--- src/rtl/core_pkg.sv ---
// core_pkg: shared definitions for the RV32I multi-cycle sequencer.
//   - RV32I major opcode constants (ir[6:0])
//   - EBREAK_WORD, the one SYSTEM encoding that stops the sequencer
//   - instr_class_e, the coarse instruction class used by the sequencer
//   - seq_state_e, the sequencer state encoding
//   - opcode_class(), maps a major opcode to its class
package core_pkg;

   localparam logic [6:0] OPC_LOAD   = 7'b0000011;
   localparam logic [6:0] OPC_STORE  = 7'b0100011;
   localparam logic [6:0] OPC_OP_IMM = 7'b0010011;
   localparam logic [6:0] OPC_OP     = 7'b0110011;
   localparam logic [6:0] OPC_LUI    = 7'b0110111;
   localparam logic [6:0] OPC_AUIPC  = 7'b0010111;
   localparam logic [6:0] OPC_JAL    = 7'b1101111;
   localparam logic [6:0] OPC_JALR   = 7'b1100111;
   localparam logic [6:0] OPC_BRANCH = 7'b1100011;
   localparam logic [6:0] OPC_SYSTEM = 7'b1110011;

   localparam logic [31:0] EBREAK_WORD = 32'h00100073;

   typedef enum logic [2:0] {
      CLS_ILLEGAL,
      CLS_LOAD,
      CLS_STORE,
      CLS_ALU,      // OP, OP-IMM, LUI, AUIPC
      CLS_BRANCH,
      CLS_JUMP,     // JAL, JALR
      CLS_SYSTEM
   } instr_class_e;

   typedef enum logic [2:0] {
      ST_BOOT,
      ST_FETCH,
      ST_DECODE,
      ST_EXECUTE,
      ST_MEM,
      ST_WRITEBACK,
      ST_HALT
   } seq_state_e;

   function automatic instr_class_e opcode_class(input logic [6:0] opcode);
      instr_class_e cls;
      case (opcode)
         OPC_LOAD:   cls = CLS_LOAD;
         OPC_STORE:  cls = CLS_STORE;
         OPC_OP_IMM,
         OPC_OP,
         OPC_LUI,
         OPC_AUIPC:  cls = CLS_ALU;
         OPC_BRANCH: cls = CLS_BRANCH;
         OPC_JAL,
         OPC_JALR:   cls = CLS_JUMP;
         OPC_SYSTEM: cls = CLS_SYSTEM;
         default:    cls = CLS_ILLEGAL;
      endcase
      return cls;
   endfunction

endpackage

--- src/rtl/opcode_classifier.sv ---
// opcode_classifier: purely combinational decode of the instruction register
// into the few attributes the sequencer needs.
//   ir        in  32  instruction register
//   legal     out  1  major opcode is a supported RV32I class
//   writes_rd out  1  class writes rd and rd is not x0
//   is_mem    out  1  LOAD or STORE
//   is_store  out  1  STORE
//   is_ebreak out  1  exact EBREAK encoding
module opcode_classifier
   import core_pkg::*;
(
   input  logic [31:0] ir,
   output logic        legal,
   output logic        writes_rd,
   output logic        is_mem,
   output logic        is_store,
   output logic        is_ebreak
);

   instr_class_e cls;

   always_comb begin
      cls       = opcode_class(ir[6:0]);
      legal     = (cls != CLS_ILLEGAL);
      // Writes to x0 are suppressed here so the sequencer never strobes rd=0.
      writes_rd = ((cls == CLS_LOAD) || (cls == CLS_ALU) || (cls == CLS_JUMP))
                  && (ir[11:7] != 5'd0);
      is_mem    = (cls == CLS_LOAD) || (cls == CLS_STORE);
      is_store  = (cls == CLS_STORE);
      is_ebreak = (ir == EBREAK_WORD);
   end

endmodule

--- src/rtl/core_sequencer.sv ---
// core_sequencer: multi-cycle control sequencer for the RV32I core.
// Fetches through a request/valid imem handshake into an instruction register,
// then steps DECODE -> EXECUTE -> (MEM) -> WRITEBACK, issuing PC and regfile
// write enables. EBREAK or an unrecognised opcode parks the sequencer in HALT
// until reset.
//   clk, rst           clock; asynchronous active-high reset
//   imem_req           out  fetch request (FETCH state)
//   imem_rvalid/rdata  in   fetch completion and instruction word
//   ir                 out  instruction register
//   dmem_req/dmem_we   out  data access request, 1 = store (MEM state)
//   dmem_rvalid        in   data access completion
//   pc_write_enable    out  advance PC (WRITEBACK)
//   reg_write_enable   out  write rd (WRITEBACK, rd-writing classes, rd != 0)
//   reg_write_sel      out  0 = ALU result, 1 = load data
//   ebreak_pulse       out  one-cycle strobe in DECODE of EBREAK
//   illegal, halted    out  sticky status flags
//   instret            out  retired-instruction counter (wraps)
module core_sequencer
   import core_pkg::*;
#(
   parameter int          INSTRET_WIDTH = 32,
   parameter logic [31:0] NOP_WORD      = 32'h00000013
) (
   input  logic                     clk,
   input  logic                     rst,
   output logic                     imem_req,
   input  logic                     imem_rvalid,
   input  logic [31:0]              imem_rdata,
   output logic [31:0]              ir,
   output logic                     dmem_req,
   output logic                     dmem_we,
   input  logic                     dmem_rvalid,
   output logic                     pc_write_enable,
   output logic                     reg_write_enable,
   output logic                     reg_write_sel,
   output logic                     ebreak_pulse,
   output logic                     illegal,
   output logic                     halted,
   output logic [INSTRET_WIDTH-1:0] instret
);

   seq_state_e               state_reg, state_next;
   logic [31:0]              ir_reg;
   logic [INSTRET_WIDTH-1:0] instret_reg;
   logic                     illegal_reg;
   logic                     halted_reg;

   logic legal, writes_rd, is_mem, is_store, is_ebreak;

   opcode_classifier u_classifier (
      .ir        (ir_reg),
      .legal     (legal),
      .writes_rd (writes_rd),
      .is_mem    (is_mem),
      .is_store  (is_store),
      .is_ebreak (is_ebreak)
   );

   always_ff @(posedge clk or posedge rst) begin
      if (rst) begin
         state_reg   <= ST_BOOT;
         ir_reg      <= NOP_WORD;
         instret_reg <= '0;
         illegal_reg <= 1'b0;
         halted_reg  <= 1'b0;
      end else begin
         state_reg <= state_next;
         if (state_reg == ST_FETCH && imem_rvalid)
            ir_reg <= imem_rdata;
         // EBREAK is checked first, so it is never flagged illegal.
         if (state_reg == ST_DECODE && !is_ebreak && !legal)
            illegal_reg <= 1'b1;
         if (state_next == ST_HALT)
            halted_reg <= 1'b1;
         if (state_reg == ST_WRITEBACK)
            instret_reg <= instret_reg + INSTRET_WIDTH'(1);
      end
   end

   // Next state plus Moore-decoded strobes; inputs only steer state_next.
   always_comb begin
      state_next       = state_reg;
      imem_req         = 1'b0;
      dmem_req         = 1'b0;
      dmem_we          = 1'b0;
      pc_write_enable  = 1'b0;
      reg_write_enable = 1'b0;
      reg_write_sel    = 1'b0;
      ebreak_pulse     = 1'b0;
      case (state_reg)
         ST_BOOT: state_next = ST_FETCH;
         ST_FETCH: begin
            imem_req = 1'b1;
            if (imem_rvalid)
               state_next = ST_DECODE;
         end
         ST_DECODE: begin
            if (is_ebreak) begin
               ebreak_pulse = 1'b1;
               state_next   = ST_HALT;
            end else if (!legal) begin
               state_next = ST_HALT;
            end else begin
               state_next = ST_EXECUTE;
            end
         end
         ST_EXECUTE: state_next = is_mem ? ST_MEM : ST_WRITEBACK;
         ST_MEM: begin
            dmem_req = 1'b1;
            dmem_we  = is_store;
            if (dmem_rvalid)
               state_next = ST_WRITEBACK;
         end
         ST_WRITEBACK: begin
            pc_write_enable  = 1'b1;
            reg_write_enable = writes_rd;
            reg_write_sel    = is_mem && !is_store;
            state_next       = ST_FETCH;
         end
         ST_HALT: state_next = ST_HALT;
         default: state_next = ST_HALT;
      endcase
   end

   assign ir      = ir_reg;
   assign instret = instret_reg;
   assign illegal = illegal_reg;
   assign halted  = halted_reg;

endmodule

--- config.mk ---
export PLATFORM = ihp-sg13g2
export DESIGN_NAME = core_sequencer
export DESIGN_NICKNAME = d
export VERILOG_FILES = /design/src/rtl/core_pkg.sv /design/src/rtl/opcode_classifier.sv /design/src/rtl/core_sequencer.sv
export SDC_FILE = /design/constraint.sdc
export NUM_CORES = 1
export LEC_CHECK = 0
export ABC_AREA = 1
export BUFFER_PORTS_ARGS = -buffer_cell sg13g2_buf_2
export CAP_MARGIN = 10
export CORE_UTILIZATION = 55
export CTS_CLUSTER_SIZE = 5
export DETAILED_ROUTE_END_ITERATION = 12
export PLACE_DENSITY = 0.87
export SETUP_SLACK_MARGIN = 0.1
export SKIP_LAST_GASP = 1
export SYNTH_ARGS = -nofsm -noshare
export SYNTH_HDL_FRONTEND = slang
export SYNTH_SLANG_ARGS = --single-unit
--- constraint.sdc ---
create_clock -name clk -period 4.1 [get_ports clk]
set_input_delay 0.41 -clock clk [delete_from_list [all_inputs] [get_ports clk]]
set_output_delay 0.41 -clock clk [all_outputs]
set_load 0.05 [all_outputs]
==> results by group, run 1 <==
Status
  – Status: finished with violations
  – Failing checks: max-fanout violations

Cells and area
  – Diode count: 0
  – Nets: 461
  – Share of cells above drive strength 1: 31.3%
  – Commonest non-fill, non-tap cell in the layout: buf_2
  – Most frequent cells in the layout: 108 x buf_2, 69 x dfrbpq_1, 41 x inv_1
  – Area growth syn-to-layout: 27.3%
  – Fill count: 451
  – Final instance area: 0.00702 mm2

STA
  – Post-Route Skew: 0.00246 ns
  – Setup_tns: 0 ns
  – Final worst slack: 2.28 ns
  – Max-fanout violation count: 1
  – Least-Margin Pin Slew: 0.324 ns
  – RSZ-0062 raised after global routing: no
  – Worst hold slack: 0.223 ns
  – Final setup viols: 0
  – Slew Limit Fails: 0
  – Minimum clock period after layout: 1.82 ns
  – Crit share post-route: 44.5%
  – Final hold vios: 0
  – Max-Slew Margin vs Limit: 87.1%
  – Fmax achieved: 548 MHz

Global routing
  – First-pass GRT wire length: 16300 um
  – Largest net degree at the start of global routing: 17
  – Total GRT Usage: 8.18%
  – Initial antenna violation count: 0
  – Total gr overflow: 0
  – Vias in the first global route: 2444

Placed design
  – DP Worst Slack: 2.47 ns
  – Gpl congestion: 0.515
  – Placed cell areas: 0.00657 mm2
  – Post-DP HPWL: 8630 um
  – IO buf count: 108

Power
  – Seq pwr share: 50.7%
  – Clock Power Share: 19.3%
  – NetSw: 0.791 mW
  – Combinational share of power: 30.0%
  – Pwr dens: 358 mW/mm2
  – Static leakage power: 222 nW
  – Pint: 1.72 mW
  – Max VDD drop: 2.46 mV
  – Switching portion of total power: 31.5%

Routing
  – Via density per instance: 5.41
  – Drt first pass iters: 4
  – DR vias: 2350
  – Post-route DRC violation count: 0
  – Drt wl/cell: 24.4 um
  – DRT Wirelength: 10600 um
  – Remaining antenna violation count: 0
  – DR iter-0 viols: 138

Worst setup path
  – Worst path arrival time: 1.41 ns
  – Worst setup EP type: primary output
  – Reg-to-reg slack, setup: 2.45 ns
  – Critical path class: register to primary output
  – Worst-path fanout max: 3
  – WP data required: 3.69 ns
  – Startpoint class of the critical path: register

Synth
  – Primary FF master, synth: dfrbpq_1
  – Top cell type's share of synthesized area: 61.3%
  – Simple-gate share of the synthesized area: 17.5%
  – Avg Cell Area, Syn: 19.2 um2
  – Gate Count Post-Synth: 287
  – Xor/xnor share of the synthesized area: 5.26%
  – Syn nets: 323
  – Synth top area cells: dfrbpq_1 61%, mux2_1 6.9%, nand2_1 3.9%, a21oi_1 3.1%, inv_1 3.0%
  – Synth Warn #: 1
  – Largest family of logic cells by synthesized area: simple AND/OR/NAND/NOR gates
  – Sequential element share of the synthesized area: 61.3%
  – Yosys top cell by area: dfrbpq_1
  – Multiplexer area fraction after synthesis: 6.91%
  – Library cells used by synthesis: 27
  – Cell Area, Synth: 0.00552 mm2
  – Complex-gate fraction of the synthesized area: 4.87%
  – Synthesized flop and latch total: 69

Die
  – Core Footprint: 0.00981 mm2
  – Tapcells: 0
  – Die Ht: 135 um
  – Die Wd: 135 um
  – IO Count: 109
  – Die Area: 0.0183 mm2
  – Cell row count: 26
  – Effective utilization at floorplan: 56.2%

CTS
  – Clock slew at reported path FFs: 0.03 ns
  – Hold-fix buffers, CTS: 0
  – Worst skew pair latency: 0.33 ns
  – Root buffer cell: buf_4
  – CTS sink count: 69
  – Post-CTS Setup Inserts: 0
  – TritonCTS clock tree: built
  – Max H-tree Level: 4
  – Post-cts sizing count: 0
  – Clock Tree Buf Depth: 2
  – Num CTS Buffers: 17

Hold path
  – Worst min path class: primary input to register

Flow run
  – Max cap viols: 0
==> final timing paths <==
check | startpoint | end | depth (start not counted)
setup / recovery | ir[0]$_DFFE_PP1P_ | dmem_we | 6
hold / removal | imem_rdata[0] | ir[0]$_DFFE_PP1P_ | 2
setup reg to reg | state_reg[0]$_DFF_PP0_ | instret[25]$_DFFE_PP0P_ | 8
hold reg to reg | instret[31]$_DFFE_PP0P_ | instret[31]$_DFFE_PP0P_ | 1
max in group asynchronous | rst | instret[3]$_DFFE_PP0P_ | 6
min in group asynchronous | rst | instret[31]$_DFFE_PP0P_ | 2
==> worst max-delay path: stages, from the launching register on <==
cell,delay [ns]
dfrbpq_1,0.19
nor2_1,0.12
nand3b_1,0.13
nor3_1,0.18
inv_1,0.11
nor4_1,0.16
buf_2,0.20
==> layout make-up <==
class | instances | area, um2 | area share [%]
inverter | 32 | 181 | 2.58
multi-input combinational | 180 | 1900 | 27.1
clock buffer | 17 | 392 | 5.58
clock inverter | 11 | 59.9 | 0.853
sequential | 69 | 3380 | 48.2
timing repair buffer | 125 | 1100 | 15.7
==> cells in the mapped netlist, drive strengths merged (9+ instances only) <==
cell type and number:
dfrbpq 69, nand2 33, inv 32, nor2 23, mux2 21, a21oi 19
nor3 17, nor2b 13, nand3 10, xnor2 10, xor2 10, o21ai 9
==> logic make-up after synthesis <==
| kind of cell | Yosys count |
|---|---|
| multiplexers | 21 |
| flip-flops | 69 |
| buffers and inverters | 38 |
| AO/OA/AOI/OAI | 29 |
| AND/OR/NAND/NOR | 110 |
| XOR/XNOR | 20 |
==> routing by layer <==
metal / up-vias / routed length (um) / global-route usage [%]
Metal4: 0 / 85 / 0
Metal1: 1285 / - / -
Metal5: - / 0 / 0
Metal3: 24 / 4240 / 11.5
Metal2: 1041 / 6290 / 22.6
==> metrics by stage <==
stage               power (mW)  instances  utilization (%)
global route              2.61        434             71.5
global placement          2.02        406             66.9
floorplan                 1.80        287                -
CTS                       2.53        434             71.5
finish                    2.51        434             71.5
detailed placement        2.04        406             66.9
==> power by group through the flow <==
| stage | Clock [mW] | Sequential, mW | Combinational (mW) |
|---|---|---|---|
| final | 0.484 | 1.27 | 0.753 |
| after CTS | 0.491 | 1.28 | 0.759 |
| after floorplan | 0 | 1.53 | 0.269 |
| after global routing | 0.521 | 1.29 | 0.799 |
| after global placement | 0 | 1.27 | 0.746 |
| after detailed placement | 0 | 1.28 | 0.755 |
(Power assumes the default switching activity.)
==> run 2, diff against run 1 <==
--- a/config.mk
+++ b/config.mk
@@ -8,10 +8,10 @@
 export ABC_AREA = 1
 export BUFFER_PORTS_ARGS = -buffer_cell sg13g2_buf_2
 export CAP_MARGIN = 10
-export CORE_UTILIZATION = 55
+export CORE_UTILIZATION = 46
 export CTS_CLUSTER_SIZE = 5
 export DETAILED_ROUTE_END_ITERATION = 12
-export PLACE_DENSITY = 0.87
+export PLACE_DENSITY = 0.77
 export SETUP_SLACK_MARGIN = 0.1
 export SKIP_LAST_GASP = 1
 export SYNTH_ARGS = -nofsm -noshare
==> constraint.sdc (replaced) <==
create_clock -name clk -period 1.5 [get_ports clk]
set_input_delay 0.15 -clock clk [delete_from_list [all_inputs] [get_ports clk]]
set_output_delay 0.15 -clock clk [all_outputs]
set_load 0.05 [all_outputs]
==> results by group, run 2 (synthesized netlist as in run 1, its figures left out) <==
Routing
  – DRT Wirelength: 13300 um
  – Remaining antenna violation count: 0
  – Drt wl/cell: 26.1 um
  – Post-route DRC violation count: 0
  – Drt first pass iters: 6
  – Detail Route Metal3 WL: 5160 um
  – Via density per instance: 5.49
  – WL Metal2: 7470 um
  – DR vias: 2802
  – WL Metal4: 670 um
  – DR iter-0 viols: 200

STA
  – Max-Slew Margin vs Limit: 90.0%
  – Crit share post-route: 96.3%
  – Worst hold slack: 0.0187 ns
  – Least-Margin Pin Slew: 0.252 ns
  – Max-fanout violation count: 1
  – Slew Limit Fails: 0
  – RSZ-0062 raised after global routing: yes
  – Final worst slack: 0.0556 ns
  – Final hold vios: 0
  – Minimum clock period after layout: 1.44 ns
  – Post-Route Skew: 0.00482 ns
  – Final setup viols: 0
  – Setup_tns: 0 ns
  – Fmax achieved: 692 MHz

Placed design
  – DP Worst Slack: 0.0711 ns
  – Cells after DPL: 409
  – Post-DP HPWL: 9030 um
  – IO buf count: 108
  – Placed cell areas: 0.00664 mm2
  – Gpl congestion: 0.543

Worst setup path
  – Worst-path fanout max: 3
  – Worst path arrival time: 1.66 ns
  – Slowest stage delay, CP: 0.19 ns
  – Worst setup EP type: register
  – Critical path class: register to register
  – Critical-path top delay cell: dfrbpq_2
  – CP dominant cell by count: buf_1
  – WP data required: 1.72 ns
  – Critical path cell sequence: nor2_2 > nand3b_1 > buf_1 > nor3_2 > buf_1 > buf_1 > buf_1 > buf_1 > buf_1 > buf_2 > nor3_2 > nand2_2 > nand3_1 > nand2_1 > nand2b_1
  – Startpoint class of the critical path: register
  – WP buf/inv: 7
  – CP top delay family: simple AND/OR/NAND/NOR gates

Cells and area
  – Area growth syn-to-layout: 46.6%
  – Commonest non-fill, non-tap cell in the layout: buf_2
  – Fin util: 70.1%
  – Final instance area: 0.00809 mm2
  – Fill count: 509
  – Diode count: 0
  – Nets: 533
  – Share of cells above drive strength 1: 37.3%
  – Most frequent cells in the layout: 108 x buf_2, 60 x buf_1, 48 x dfrbpq_1
  – Non-Filler Instances: 510

Die
  – Cell row count: 28
  – IO Count: 109
  – Die Wd: 145 um
  – Die Ht: 145 um
  – Core Footprint: 0.0115 mm2
  – Tapcells: 0
  – Die Area: 0.0209 mm2
  – Effective utilization at floorplan: 47.8%

CTS
  – Root buffer cell: buf_4
  – Clock slew at reported path FFs: 0.04 ns
  – CTS sink count: 69
  – Clock Tree Buf Depth: 2
  – Worst skew pair latency: 0.33 ns
  – Max H-tree Level: 4
  – Num CTS Buffers: 17
  – TritonCTS clock tree: built

Global routing
  – Vias in the first global route: 2743
  – Total GRT Usage: 8.41%
  – Initial antenna violation count: 0
  – Largest net degree at the start of global routing: 17
  – First-pass GRT wire length: 19500 um
  – Total gr overflow: 0

Status
  – Failing checks: max-fanout violations
  – Status: finished with violations

Power
  – Total Power: 7.21 mW
  – Max VDD drop: 18.3 mV
  – Pwr dens: 892 mW/mm2
  – Static leakage power: 285 nW

Flow run
  – Max cap viols: 0

Hold path
  – Worst min path class: primary input to register
-- run 2: worst paths after layout --
kind / startpoint / to / slack [ns] / depth (start not counted)
worst max-delay path: ir[0]$_DFFE_PP1P_ / halted$_DFFE_PP0P_ / 0.06 / 15
worst min-delay path: imem_rdata[9] / ir[9]$_DFFE_PP0P_ / 0.02 / 2
worst max register to register: ir[0]$_DFFE_PP1P_ / halted$_DFFE_PP0P_ / 0.06 / 15
worst min register to register: halted$_DFFE_PP0P_ / halted$_DFFE_PP0P_ / 0.28 / 1
max in group asynchronous: rst / ir[20]$_DFFE_PP0P_ / 0.94 / 4
min in group asynchronous: rst / instret[21]$_DFFE_PP0P_ / 0.08 / 2
-- run 2: layer usage --
layer	GRT usage (%)	share of wire (%)
Metal5	0	0
Metal4	0.241	5.0
Metal3	11.9	39
Metal2	23.0	56
-- run 2: area by class of cell --
cell class / instances / area [um2] / area share, %
sequential: 69 / 3420 / 42.3
clock buffer: 21 / 421 / 5.21
inverter: 32 / 191 / 2.36
clock inverter: 11 / 59.9 / 0.740
multi-input combinational: 180 / 2040 / 25.3
timing repair buffer: 197 / 1950 / 24.1
-- run 2: power by group --
part / switching, mW / internal, mW
Sequential: 0.307 / 3.24
Combinational: 1.50 / 0.787
Clock: 0.531 / 0.855
Total: 2.33 / 4.88
-- run 2: timing repair --
item | in CTS | in global routing
resized for setup | 19 | 24
cloned | 0 | 0
setup buffers | 12 | 29
pin swaps | 7 | 24
endpoints found under the hold margin | 14 | 14
hold buffers | 14 | 14
setup endpoints to repair | 11 | 22
